==> src/rtl/drone_mission_ctrl.sv <==
// drone_mission_ctrl: rescue-drone sortie sequencer (idle, init, takeoff,
// zone search, target imaging with retries, capture, return, land, maint).
// Ports: clk/reset (sync, active-high); cmd, sensor_check, err, altitude,
// batt_level, thermal_found, img_pass, target_found, home_reached,
// is_charging, man_ctrl in; state_out, led, zone_idx, capture_count,
// flight_error, maintenance_req, destination, image_scan out.
// Optional macro DRONE_MANUAL_CTRL_EN enables the MANUAL state.
module drone_mission_ctrl #(
    parameter int ALT_W          = 8,
    parameter int CRUISE_ALT     = 64,
    parameter int NUM_ZONES      = 4,
    parameter int ZONE_CYCLES    = 16,
    parameter int CAPTURE_CYCLES = 8,
    parameter int MAX_RETRY      = 2,
    parameter int TAKEOFF_TMO    = 32,
    parameter int BATT_W         = 8,
    parameter int BATT_LOW       = 20
) (
    input  logic                         clk,
    input  logic                         reset,
    input  logic [1:0]                   cmd,
    input  logic                         sensor_check,
    input  logic                         err,
    input  logic [ALT_W-1:0]             altitude,
    input  logic [BATT_W-1:0]            batt_level,
    input  logic                         thermal_found,
    input  logic [1:0]                   img_pass,
    input  logic                         target_found,
    input  logic                         home_reached,
    input  logic                         is_charging,
    input  logic                         man_ctrl,
    output logic [3:0]                   state_out,
    output logic [3:0]                   led,
    output logic [$clog2(NUM_ZONES)-1:0] zone_idx,
    output logic [7:0]                   capture_count,
    output logic                         flight_error,
    output logic                         maintenance_req,
    output logic                         destination,
    output logic                         image_scan
);

    localparam int ZW    = $clog2(NUM_ZONES);
    localparam int RW    = $clog2(MAX_RETRY + 1);
    localparam int TMR_W = 16;

    typedef enum logic [3:0] {
        IDLE    = 4'd0,
        INIT    = 4'd1,
        TAKEOFF = 4'd2,
        SEARCH  = 4'd3,
        TARGET  = 4'd4,
        CAPTURE = 4'd5,
        RETURN  = 4'd6,
        LAND    = 4'd7,
        MAINT   = 4'd8,
        MANUAL  = 4'd9
    } state_e;

    state_e           state_q, state_d;
    logic [TMR_W-1:0] timer_q, timer_d;
    logic [ZW-1:0]    zone_q, zone_d;
    logic [7:0]       cap_q, cap_d;
    logic [RW-1:0]    retry_q, retry_d;
    logic             fe_q, fe_d;
    logic             zone_tick;
    logic             in_flight;
    logic             man_req;

    assign in_flight = (state_q inside {TAKEOFF, SEARCH, TARGET,
                                        CAPTURE, RETURN, MANUAL});

`ifdef DRONE_MANUAL_CTRL_EN
    assign man_req = man_ctrl && (state_q inside {TAKEOFF, SEARCH,
                                  TARGET, CAPTURE, RETURN});
`else
    logic unused_man;
    assign unused_man = man_ctrl;
    assign man_req    = 1'b0;
`endif

    always_ff @(posedge clk) begin
        if (reset) begin
            state_q <= IDLE;
            timer_q <= '0;
            zone_q  <= '0;
            cap_q   <= '0;
            retry_q <= '0;
            fe_q    <= 1'b0;
        end else begin
            state_q <= state_d;
            timer_q <= timer_d;
            zone_q  <= zone_d;
            cap_q   <= cap_d;
            retry_q <= retry_d;
            fe_q    <= fe_d;
        end
    end

    always_comb begin
        state_d   = state_q;
        zone_d    = zone_q;
        cap_d     = cap_q;
        retry_d   = retry_q;
        fe_d      = fe_q;
        zone_tick = 1'b0;

        if (in_flight && err) begin
            state_d = LAND;
            fe_d    = 1'b1;
        end else if (in_flight && (batt_level < BATT_W'(BATT_LOW))
                     && (state_q != RETURN)) begin
            state_d = RETURN;
        end else if (man_req) begin
            state_d = MANUAL;
        end else begin
            unique case (state_q)
                IDLE: begin
                    if (cmd == 2'b01) begin
                        state_d = INIT;
                        zone_d  = '0;
                        cap_d   = '0;
                        retry_d = '0;
                    end else if (cmd == 2'b11) begin
                        state_d = MAINT;
                    end
                end
                INIT: begin
                    if (err)               state_d = MAINT;
                    else if (sensor_check) state_d = TAKEOFF;
                end
                TAKEOFF: begin
                    if (altitude >= ALT_W'(CRUISE_ALT)) begin
                        state_d = SEARCH;
                    end else if (timer_q == TMR_W'(TAKEOFF_TMO - 1)) begin
                        state_d = LAND;
                        fe_d    = 1'b1;
                    end
                end
                SEARCH: begin
                    if (target_found) begin
                        state_d = RETURN;
                    end else if (thermal_found) begin
                        state_d = TARGET;
                    end else if (timer_q == TMR_W'(ZONE_CYCLES - 1)) begin
                        // Last zone swept: go home, index stays put
                        if (zone_q == ZW'(NUM_ZONES - 1)) begin
                            state_d = RETURN;
                        end else begin
                            zone_d    = zone_q + 1'b1;
                            zone_tick = 1'b1;
                        end
                    end
                end
                TARGET: begin
                    if (img_pass == 2'b10) begin
                        state_d = CAPTURE;
                        retry_d = '0;
                    end else if (img_pass == 2'b01) begin
                        if (retry_q == RW'(MAX_RETRY - 1)) begin
                            state_d = SEARCH;
                            retry_d = '0;
                        end else begin
                            retry_d = retry_q + 1'b1;
                        end
                    end
                end
                CAPTURE: begin
                    if (timer_q == TMR_W'(CAPTURE_CYCLES - 1)) begin
                        state_d = SEARCH;
                        if (cap_q != 8'hff) cap_d = cap_q + 8'd1;
                    end
                end
                RETURN: begin
                    if (home_reached) state_d = LAND;
                end
                LAND: begin
                    if ((altitude == '0) && is_charging)
                        state_d = fe_q ? MAINT : IDLE;
                end
                MAINT: begin
                    if ((cmd == 2'b10) && !err) begin
                        state_d = IDLE;
                        fe_d    = 1'b0;
                    end
                end
`ifdef DRONE_MANUAL_CTRL_EN
                MANUAL: begin
                    if (!man_ctrl) state_d = SEARCH;
                end
`endif
                default: state_d = IDLE;
            endcase
        end

        // One shared timer: restarts on any state change or zone step
        if ((state_d != state_q) || zone_tick)
            timer_d = '0;
        else if (state_q inside {TAKEOFF, SEARCH, CAPTURE})
            timer_d = timer_q + 1'b1;
        else
            timer_d = '0;
    end

    assign state_out       = state_q;
    assign zone_idx        = zone_q;
    assign capture_count   = cap_q;
    assign flight_error    = fe_q;
    assign maintenance_req = (state_q == MAINT);
    assign destination     = (state_q == RETURN) || (state_q == LAND);
    assign image_scan      = (state_q == TARGET) || (state_q == CAPTURE);
    assign led = {flight_error, maintenance_req, destination, image_scan};

endmodule
==> config.mk <==
export PLATFORM = asap7
export DESIGN_NAME = drone_mission_ctrl
export DESIGN_NICKNAME = d
export VERILOG_FILES = /design/src/rtl/drone_mission_ctrl.sv
export SDC_FILE = /design/constraint.sdc
export NUM_CORES = 1
export LEC_CHECK = 0
export ABC_AREA = 1
export BUFFER_PORTS_ARGS = -buffer_cell BUFx4_ASAP7_75t_R
export CORE_MARGIN = 1.5
export CORE_UTILIZATION = 40
export CORNER = TC
export CTS_BUF_LIST = BUFx2_ASAP7_75t_R BUFx4_ASAP7_75t_R BUFx8_ASAP7_75t_R
export DETAILED_ROUTE_END_ITERATION = 10
export PLACE_DENSITY_LB_ADDON = 0.2
export SYNTH_ARGS = -nofsm -noshare
export SYNTH_HDL_FRONTEND = slang
export SYNTH_SLANG_ARGS = --single-unit
==> constraint.sdc <==
# times in ps, capacitances in fF
create_clock -name clk -period 330 [get_ports clk]
set_input_delay 99 -clock clk [delete_from_list [all_inputs] [get_ports clk]]
set_output_delay 99 -clock clk [all_outputs]
set_load 5 [all_outputs]
==> results summary, run 1 <==
No sink is reached through more buffers than the 2 on the longest clock path. The maximum clock skew at final layout is 5.26 ps. By area the synthesized netlist is led by DFFHQNx1_ASAP7_75t_R, NOR2x1_ASAP7_75t_R, NAND2x1_ASAP7_75t_R.

The worst setup path is captured at a flip-flop. Clock tree synthesis found a total of 33 sinks. The via count of the first global-routing pass came to 3152. The root buffer selected by CTS is BUFx2_ASAP7_75t_R. The number of vias per cell after detailed routing came out at 5.63. The warning count from the yosys run came out at 1. The number of nets in the synthesized netlist is 388. The minimum clock period after layout is approximately 340 ps. Measured on the finished design, the core utilization comes to 54.3%. The total overflow reported by the global router came out at 0. After the first detailed-routing iteration, the DRC count stood at 10.

STA classifies the critical path startpoint as a flip-flop. Setup violations remaining at the end of the flow were counted as 18. Headroom to the max-slew limit came out at 79.3%.

The share of the synthesized area in the top cell type came out at between 20% and 30%. The wire length per cell after detailed routing came out at 1.49 um. From left edge to right edge, the die measures 13.4 um.

The sequential standard cell area came out at about 9.6 sq um. The CTS H-tree depth came out at 2. The total wire length came out at approximately 800 um. The standard-cell row count is 38. The post-detailed-route count of antenna-violating nets is 0. In the global route stage, overall resource usage came out at 5.76%. The post-synthesis sequential element count came out at 33. By count the netlist is led by INVx1_ASAP7_75t_R, NOR2x1_ASAP7_75t_R, NAND2x1_ASAP7_75t_R. The ratio of cells with drive above 1 in the final layout came out at 43.9%. The synthesized cell area is between 40 and 50 sq um. The die area is around 180 sq um. The number of diodes came out at 0.

The total via count after detailed routing is about 3100. The main flop type after synthesis is DFFHQNx1_ASAP7_75t_R. The max-cap violation count is 0. The fraction of the cycle the final worst path needs came out at 102%. The area of combinational cells with multiple inputs is 29.9 sq um. The leakage power of the design came out at 61.2 nW. The worst-case setup margin in the final layout is -8.21 ps. Clock latency on the worst-skew pair, taken at its later pin, is around 52 ps. The number of unique standard cell types used by synthesis came out at 32. The share of flip-flops with an asynchronous set or reset after synthesis came out at 0%.

After technology mapping, the gate count stands at 359. The total negative slack for setup checks is -109 ps. The cell taking the most area after synthesis is DFFHQNx1_ASAP7_75t_R. For this configuration, the core starts out at a cell density of ~41%. The final-report hold violation count came to 0.

The worst hold margin came out at 57.0 ps. The post-place setup slack is -30.7 ps. In this run, CTS created clock tree buffers numbering 5. The final-stage net count is ~510.

TritonCTS built the clock tree. The class of the worst hold path is flip-flop to flip-flop. The required time of the critical path is 369 ps. The core region area came out at about 110 sq um. The maximum fanout along the worst path came out at 6. Timing would allow up to just under 3000 MHz. Entering global routing, the biggest net connects 11 pins.

The average cell area after synthesis is 0.121 sq um. The power per cell area is roughly 13000 nW/um^2. In the routed design, unresolved DRC markers number 0. The detailed placement HPWL is 694 um.

The actual slew at the worst max-slew pin is 66.3 ps. Setup repair after global routing could not meet its margin everywhere. The number of input and output port buffers inserted came out at 47. The top-level I/O count is 51. The sequential-to-total area share from yosys stat came out at 22.2%.

The number of hold-repair buffers added at the cts stage is 0. The area added between synthesis and finish came out at 33.4%. The worst setup path is of the flip-flop to flip-flop kind. The placer congestion estimate is 0.557. The final-report max-slew violation count was 0. The first-pass GRT wire length came out at between 1000 and 1500 um. The run finished, with violations left.

Counting the fill cells in the layout gives 592. The most frequent cell after synthesis is INVx1_ASAP7_75t_R. The final reports fail on negative setup slack. The highest ir drop seen on vdd is approximately 6000 uV. Before antenna repair, the detailed router went through 4 iterations. The CTS clock-pin slew for the worst setup and hold paths is 33 ps. The data arrival at the endpoint of the critical path came out at ~380 ps. Measured along the y axis, the die boundary spans 13.4 um.
logic make-up after synthesis:
family                 after synthesis  share of synthesized area, %
buffers and inverters               72                          10.1
XOR/XNOR                            16                          5.93
AO/OA/AOI/OAI                       67                          17.4
flip-flops                          33                          22.2
AND/OR/NAND/NOR                    171                          44.3
layer usage:
metal / vias to the layer above / track usage, % / routed length [um] / share of wire (%)
M7: - / 0 / 0 / 0
M6: 0 / 0 / 0 / 0
M5: 2 / 1.52 / 30 / 3.6
M4: 36 / 1.37 / 44 / 5.4
M3: 100 / 12.2 / 416 / 51
M2: 1615 / 12.6 / 331 / 40
M1: 1355 / - / - / -
per-stage QoR:
step	instances	area [sq um]	total power [mW]
final	552	57.7	0.746
after global routing	552	57.7	0.774
after CTS	549	56.8	0.730
after detailed placement	537	55.6	0.651
after global placement	537	55.6	0.649
after floorplan	359	43.6	0.497
timing repair:
item,4_1_cts,5_1_grt
setup buffers,5,3
setup endpoints to repair,23,29
gates resized for setup,4,15
pin swaps,5,9
cell type report:
class / count / share of cell area (%)
multi-input cells: 254 / 51.8
clock buffers: 7 / 1.06
flip-flops and latches: 33 / 16.7
repair buffers: 121 / 21.4
inverters: 61 / 5.23
well taps: 76 / 3.84
worst max-delay path, cell delays in order (launching register included):
cell and delay [ps]:
DFFHQNx1_ASAP7_75t_R 58, BUFx6f_ASAP7_75t_R 27, BUFx3_ASAP7_75t_R 22, NOR2x2_ASAP7_75t_R 13, AND2x4_ASAP7_75t_R 23, NOR3x2_ASAP7_75t_R 14
OAI21x1_ASAP7_75t_R 24, BUFx3_ASAP7_75t_R 28, BUFx3_ASAP7_75t_R 20, OAI21x1_ASAP7_75t_R 11, AOI21x1_ASAP7_75t_R 20, NAND2x2_ASAP7_75t_R 21
BUFx6f_ASAP7_75t_R 30, NOR3x2_ASAP7_75t_R 11
registers in the layout (all words and copies together), names as in the netlist:
register	cells
timer_q	16
capture_count	8
state_out	4
retry_q	2
zone_idx	2
flight_error	1
worst paths after layout:
path	start	end	slack (ps)	depth (start not counted)
worst max-delay path	state_out[1]	timer_q[3]	-8	13
worst min-delay path	retry_q[1]	retry_q[1]	57	1
worst max register to register	state_out[1]	timer_q[3]	-8	13
worst min register to register	retry_q[1]	retry_q[1]	57	1
layout by cell type (no fill, tap or decap), types with 11 or more instances in the layout:
| cell | instances |
|---|---|
| AND3x1_ASAP7_75t_R | 15 |
| OA21x2_ASAP7_75t_R | 14 |
| INVx1_ASAP7_75t_R | 53 |
| XOR2x2_ASAP7_75t_R | 12 |
| BUFx4_ASAP7_75t_R | 43 |
| NAND2x1_ASAP7_75t_R | 41 |
| AND2x2_ASAP7_75t_R | 15 |
| NOR2x1_ASAP7_75t_R | 45 |
| OAI21x1_ASAP7_75t_R | 22 |
| AOI21x1_ASAP7_75t_R | 19 |
| NOR3x2_ASAP7_75t_R | 11 |
| BUFx3_ASAP7_75t_R | 57 |
| BUFx6f_ASAP7_75t_R | 19 |
| DFFHQNx1_ASAP7_75t_R | 33 |
power breakdown:
part           leakage [nW]  switching, mW  internal, mW
sequential             7.26        0.00746         0.138
combinational          53.3          0.291         0.241
clock                 0.648         0.0399        0.0286
Note: power is estimated with default switching activity, not from simulation.
==> run 2: changes to the inputs <==
Settings changed: CORE_MARGIN 1.5 to unset, PLACE_DENSITY set to 0.63, PLACE_DENSITY_LB_ADDON 0.2 to unset.
==> run 2 against run 1 <==
The run still ends with negative setup slack unresolved; via count is 0.90% lower; sequential share of layout area is 0.32 points higher; clock skew is 0.14 ps higher; core utilization is 1.0 points lower; wire length is 5.8% lower; power is 5.4% lower; global-route usage is 0.66 points higher.
==> results summary, run 2 (same netlist as run 1, synthesis figures left out) <==
The final-report setup violation count came out at 16 (-2). The ratio of cells with drive above 1 in the final layout came out at 42.4% (-1.5 points). STA classifies the critical path startpoint as a flip-flop.

The area added between synthesis and finish came out at 30.9%. The final instance count without filler cells is 541 (-2.0%). The total via count after detailed routing is 3080 (-0.90%).

The class of the worst hold path is flip-flop to flip-flop. The via count of the first global-routing pass is 3106 (-1.5%). The worst setup path is captured at a flip-flop. The largest net degree at the start of global routing came to 11 (unchanged).

In this run the clock root is driven by a BUFx2_ASAP7_75t_R. The max-slew headroom at the worst pin came out at 79.6% (+0.30 points). The flip-flop count of the largest register after layout is 16 (unchanged). The worst-case clock buffer depth came out at 2 (unchanged). In the layout the commonest cells are INVx1_ASAP7_75t_R, NOR2x1_ASAP7_75t_R, BUFx3_ASAP7_75t_R, BUFx4_ASAP7_75t_R, NAND2x1_ASAP7_75t_R. The global-route total usage across every layer came out at 6.43% (+0.66 points). The final-report max-slew violation count is 0 (unchanged). The worst-case setup margin in the final layout is -4.99 ps (+3.22 ps).

The max-cap violation count is 0 (unchanged). The total wire length came to 774 um (-5.8%). Setup repair after global routing could not meet its margin everywhere. The post-detailed-route count of antenna-violating nets came out at 0 (unchanged). The TritonCTS buffer count came out at 5 (unchanged). The final-report hold violation count came out at 0 (unchanged). The leakage power of the design came to 59.3 nW (-3.2%). The data arrival at the endpoint of the critical path came out at 372 ps (-5 ps). The number of input and output port buffers inserted is 47 (unchanged). The detailed placement HPWL came out at 670 um (-3.5%). The worst hold margin came out at 57.7 ps (+0.707 ps). The number of sinks driven by the clock tree is 33 (unchanged).

The top-level I/O count came out at 51 (unchanged). TritonCTS built the clock tree. The die area is 154 sq um (-14%).

The width of the die is 12.4 um (-7.5%). The core occupancy in the finished layout came out at 53.2% (-1.0 points). The maximum clock skew at final layout is 5.40 ps (+0.137 ps). The maximum fanout along the worst path is 7 (+1).

The register bank with the most flops is timer_q. The flow ran to the end, but the final reports show violations. The final-stage net count came out at 495 (-2.0%).

The initial core utilization is 40.7% (unchanged). The power per cell area is 12500 nW/um^2 (-3.6%). The placer congestion estimate came out at 0.559 (+0.31%). The number of vias per cell after detailed routing came to 5.69 (+1.1%). The insertion delay to the later sink of the worst-skew pair was 51 ps (about the same).

The maximum clock rate was 2990 MHz (+0.96%). The checks that failed: negative setup slack. The CTS H-tree depth came to 2 (unchanged). The critical path in this run is classified as flip-flop to flip-flop. The DRC violation total after the first TritonRoute iteration came out at 43 (+33). The actual slew at the worst max-slew pin is 65.3 ps (-0.975 ps).

The most frequent standard cell in the layout excluding fill and tap cells is INVx1_ASAP7_75t_R. The remaining routing DRC violations came out at 0 (unchanged). The number of diodes is 0 (unchanged).

The CTS clock-pin slew for the worst setup and hold paths came out at 33 ps (about the same). The detailed-router iteration count before antenna repair is 2 (-2). The fill cell instance count of the final layout came to 602 (+1.7%).

The fraction of the cycle the final worst path needs is 102% (-0.97 points). The highest ir drop seen on vdd is 5820 uV (-4.9%). The first-pass GRT wire length came out at 1300 um (-5.7%).

The total overflow reported by the global router came to 0 (unchanged). The standard-cell row count came out at 38 (unchanged). The overall die height was 12.4 um (-7.5%).

The minimum clock period after layout came out at 335 ps (-3.22 ps). The placed cell count is 528 (-1.7%). The number of hold-repair buffers added at the cts stage was 0 (unchanged). The wire length per cell after detailed routing came to 1.43 um (-3.9%). The required time of the critical path is 367 ps (-2 ps). The core region area is 106 sq um (unchanged).
==> run 2: changes by cell type in the layout (fill, tap and decap cells not counted), sizes merged <==
cell | previous run | this run
BUF | 128 | 116
INV | 61 | 62
==> run 2: timing repair <==
item	4_1_cts	5_1_grt
pin swaps	4	8
setup buffers	4	4
resized for setup	13	9
setup endpoints to repair	22	30
==> run 2: worst max-delay path, stage by stage, from the launching register on <==
cell,delay [ps]
DFFHQNx1_ASAP7_75t_R,67
BUFx6f_ASAP7_75t_R,27
INVx8_ASAP7_75t_R,10
NOR2x2_ASAP7_75t_R,14
AND2x4_ASAP7_75t_R,24
OAI21x1_ASAP7_75t_R,18
OAI21x1_ASAP7_75t_R,26
BUFx6f_ASAP7_75t_R,26
NOR3x1_ASAP7_75t_R,17
NAND3x1_ASAP7_75t_R,12
NAND2x1_ASAP7_75t_R,19
NAND2x2_ASAP7_75t_R,15
BUFx6f_ASAP7_75t_R,28
NOR3x2_ASAP7_75t_R,12
==> run 2: worst paths after layout <==
check	depth (start not counted)	endpoint	start	slack, ps
setup / recovery	13	timer_q[6]	state_out[1]	-5
hold / removal	1	capture_count[2]	capture_count[2]	58
setup reg to reg	13	timer_q[6]	state_out[1]	-5
hold reg to reg	1	capture_count[2]	capture_count[2]	58
==> run 2: report_power, final <==
group	total [mW]	internal, mW	switching, mW
clock	0.0552	0.0164	0.0388
combinational	0.505	0.220	0.285
sequential	0.146	0.138	0.00775
==> run 2: routing by layer <==
metal | up-vias | global-route usage [%] | wire [um]
M7 | - | 0 | 0
M6 | 0 | 0 | 0
M5 | 0 | 1.74 | 27
M4 | 32 | 1.71 | 45
M3 | 88 | 13.8 | 388
M2 | 1626 | 13.8 | 311
M1 | 1334 | - | -
==> run 2: metrics by stage <==
stage	instance area, sq um	power (mW)	worst slack, ps	setup TNS (ps)
after detailed placement	54.7	0.627	-25.1	-376
after global routing	56.6	0.733	-20.5	-354
after floorplan	43.6	0.497	-14.7	-148
after global placement	54.7	0.625	-24.6	-368
final	56.6	0.706	-4.99	-53.7
after CTS	55.8	0.690	-7.14	-99.6
==> run 2: layout make-up <==
class / instances / area [sq um] / share of cell area [%]
clock inverters: 1 / 0.0583 / 0.103
repair buffers: 111 / 11.5 / 20.4
flip-flops and latches: 33 / 9.62 / 17.0
well taps: 76 / 2.22 / 3.91
inverters: 61 / 3.00 / 5.30
multi-input cells: 254 / 29.8 / 52.7
clock buffers: 5 / 0.365 / 0.644
==> run 3: changes to the inputs <==
Clock period 330 ps to 290 ps, I/O delays scaled along.
==> run 3 against run 2 <==
The flow still finishes with violations (negative setup slack); sequential share of layout area down 1.4 points; sequential cell count unchanged; clock-buffer cell count up 2; die area unchanged; critical endpoint is now timer_q[2]; critical path type unchanged; maximum frequency down 2.0%; global-route usage up 0.74 points; first-iteration DRC count down 49%; largest power group unchanged; non-clock buffer count up 50.
==> results summary, run 3 (same netlist as run 1, synthesis figures left out) <==
The run finished, with violations left. The final reports fail on negative setup slack. The max-cap violation count is 0 (unchanged).

The post-detailed-route count of antenna-violating nets came to 0 (unchanged). In this run the worst hold path is classified as flip-flop to flip-flop. The wire length per cell after detailed routing was 1.42 um (-0.87%). The tree is rooted in a BUFx2_ASAP7_75t_R. The worst setup path startpoint is state_out[1]. The standard-cell row count is 38 (unchanged).

The switching part of the total power came out at 45.4% (-1.6 points). The final-stage net count is 545 (+10%). The number of sinks driven by the clock tree was 33 (unchanged). The minimum setup slack among reg-to-reg paths is -52 ps (-47 ps). The initial core utilization came to 40.7% (unchanged). The actual slew at the worst max-slew pin is 66.2 ps (+0.890 ps). The global routing M3 resource utilization came to 15.7% (+1.9 points). The total via count after detailed routing came to 3308 (+7.4%). STA classifies the critical path startpoint as a flip-flop. The final-report setup violation count is 34 (+18).

The width of the die is 12.4 um (unchanged). The power share of the sequential group is 18.8% (-1.8 points). The fraction of power consumed by combinational cells is 71.7% (+0.2 points). The M2 capacity usage during global routing was 15.1% (+1.3 points). The final-report hold violation count came out at 0 (unchanged).

The largest net degree at the start of global routing is 11 (unchanged). The placer congestion estimate came to 0.566 (+1.2%). The die area came out at 154 sq um (unchanged). The cell depth of the worst hold path came out at 1 (unchanged). The first-pass GRT wire length came out at 1440 um (+11%). Setup repair after global routing could not meet its margin everywhere. The cell area after layout is 61.7 sq um (+9.0%).

The maximum clock skew at final layout came to 5.48 ps (+0.0735 ps). The power per cell area came to 14100 nW/um^2 (+13%). The flip-flop count of the largest register after layout is 16 (unchanged). The launch point of the worst hold path is retry_q[1]. The detailed-router iteration count before antenna repair is 3 (+1). In the layout the commonest cells are BUFx3_ASAP7_75t_R, INVx1_ASAP7_75t_R, NOR2x1_ASAP7_75t_R, NAND2x1_ASAP7_75t_R, BUFx4_ASAP7_75t_R.

The TritonCTS buffer count came out at 5 (unchanged). The required time of the critical path came out at 330 ps (-37 ps). The end of the worst hold path is retry_q[1]. The fraction of the cycle the final worst path needs came out at 118% (+16 points). The number of input and output port buffers inserted came out at 47 (unchanged). The DRC violation total after the first TritonRoute iteration is 22 (-49%).

The startpoint identified for the worst register-to-register timing path is state_out[1]. The number of vias per cell after detailed routing came out at 5.58 (-2.0%). The total internal power is 0.475 mW (+27%). The global routing's busiest layer is M3. The library cell used most frequently in the layout, excluding fill and tap cells, is BUFx3_ASAP7_75t_R.

The net switching power came out at 0.396 mW (+19%). The maximum clock rate is 2930 MHz (-2.0%). The top-level I/O count came to 51 (unchanged). The worst-case clock buffer depth came out at 2 (unchanged). The M4 capacity usage during global routing is 1.61% (-0.11 points). The minimum clock period after layout came out at 342 ps (+6.77 ps). The setup path with the least slack is of type flip-flop to flip-flop. The core region area is 106 sq um (unchanged). The CTS clock-pin slew for the worst setup and hold paths came out at 35 ps (+2 ps). TritonCTS built the clock tree. The total wire length is 841 um (+8.7%). The share of total power in the clock network is 9.5% (+1.7 points).

The data arrival at the endpoint of the critical path came out at 381 ps (+9 ps). The area added between synthesis and finish is 42.6%. The leakage power of the design came out at 69.8 nW (+18%). The insertion delay to the later sink of the worst-skew pair came to 53 ps (+2 ps). The CTS H-tree depth is 2 (unchanged). The number of diodes is 0 (unchanged). The ratio of cells with drive above 1 in the final layout came out at 48.7% (+6.4 points). The overall die height was 12.4 um (unchanged). More flip-flops sit in one register than any other, and that register is timer_q. The global-route total usage across every layer came out at 7.16% (+0.74 points). The worst-case setup margin in the final layout came to -51.8 ps (-46.8 ps). The detailed placement HPWL is 719 um (+7.4%).

The instance area after placement was 59.1 sq um (+7.9%). The remaining routing DRC violations came to 0 (unchanged). The worst setup path is captured at a flip-flop. The final-report max-slew violation count came out at 0 (unchanged). The count of cells along the worst register-to-register path is 13 (unchanged).

In this run the critical register-to-register path is captured at timer_q[2]. The max-slew headroom at the worst pin is 79.3% (-0.28 points). The maximum fanout along the worst path is 7 (unchanged). The worst hold margin is 57.0 ps (-0.729 ps). The total design power was 0.871 mW (+23%).

The number of hold-repair buffers added at the cts stage came out at 0 (unchanged). The highest ir drop seen on vdd is 6560 uV (+13%). The total overflow reported by the global router came out at 0 (unchanged). The via count of the first global-routing pass came to 3401 (+9.5%).
-- run 3: cell types whose count changed in the layout (fill, tap and decap cells not counted), sizes merged --
cell / delta
BUF: +52
-- run 3: how the worst max path moves through the flow --
stage	endpoint	depth (start not counted)
after floorplan	timer_q[0]	13
after global placement	timer_q[12]	14
after detailed placement	timer_q[12]	14
after CTS	led[2]	5
after global routing	timer_q[5]	13
final	timer_q[2]	13
-- run 3: what timing repair did --
action / 4_1_cts / 5_1_grt
resized for setup: 23 / 14
setup buffers: 4 / 3
setup endpoints to repair: 38 / 39
gates cloned: 1 / 0
pin swaps: 17 / 8
-- run 3: worst max-delay path, cell delays in order, from the launching register on --
cell	delay [ps]
DFFHQNx1_ASAP7_75t_R	63
BUFx6f_ASAP7_75t_R	27
INVx8_ASAP7_75t_R	11
NOR2x2_ASAP7_75t_R	15
AND2x4_ASAP7_75t_R	23
NOR3x2_ASAP7_75t_R	16
OAI21x1_ASAP7_75t_R	35
INVx2_ASAP7_75t_R	19
NAND3x1_ASAP7_75t_R	21
OAI21x1_ASAP7_75t_R	14
NAND2x1_ASAP7_75t_R	19
NAND2x2_ASAP7_75t_R	19
BUFx12f_ASAP7_75t_R	27
NOR3x2_ASAP7_75t_R	12
-- run 3: layer usage --
layer	part of all wire [%]	up-vias	routed length, um
M6	0	0	0
M4	5.2	35	44
M5	4.0	0	34
M7	0	-	0
M1	-	1437	-
M3	51	116	433
M2	39	1720	327
-- run 3: per-stage QoR --
stage | setup WS, ps | TNS, ps | util (%) | std cells
detailed placement | -57.5 | -1325 | 55.6 | 578
global route | -63.1 | -1870 | 58.0 | 593
CTS | -50.6 | -1448 | 57.3 | 591
global placement | -53.2 | -1255 | 55.6 | 578
finish | -51.8 | -1438 | 58.0 | 593
floorplan | -53.9 | -1065 | - | 359
-- run 3: power groups by stage --
stage	registers, mW	logic [mW]	clock network [mW]
final	0.164	0.625	0.0825
after global routing	0.165	0.651	0.0891
after CTS	0.164	0.609	0.0847
after detailed placement	0.170	0.575	0
after global placement	0.170	0.572	0
after floorplan	0.171	0.397	0
-- run 3: cell type report --
class	instances	area, sq um
clock buffer	7	0.612
clock inverter	1	0.0729
fill	561	44.7
inverter	61	3.06
multi-input combinational	254	30.0
sequential	33	9.62
tap	76	2.22
timing repair buffer	161	16.1
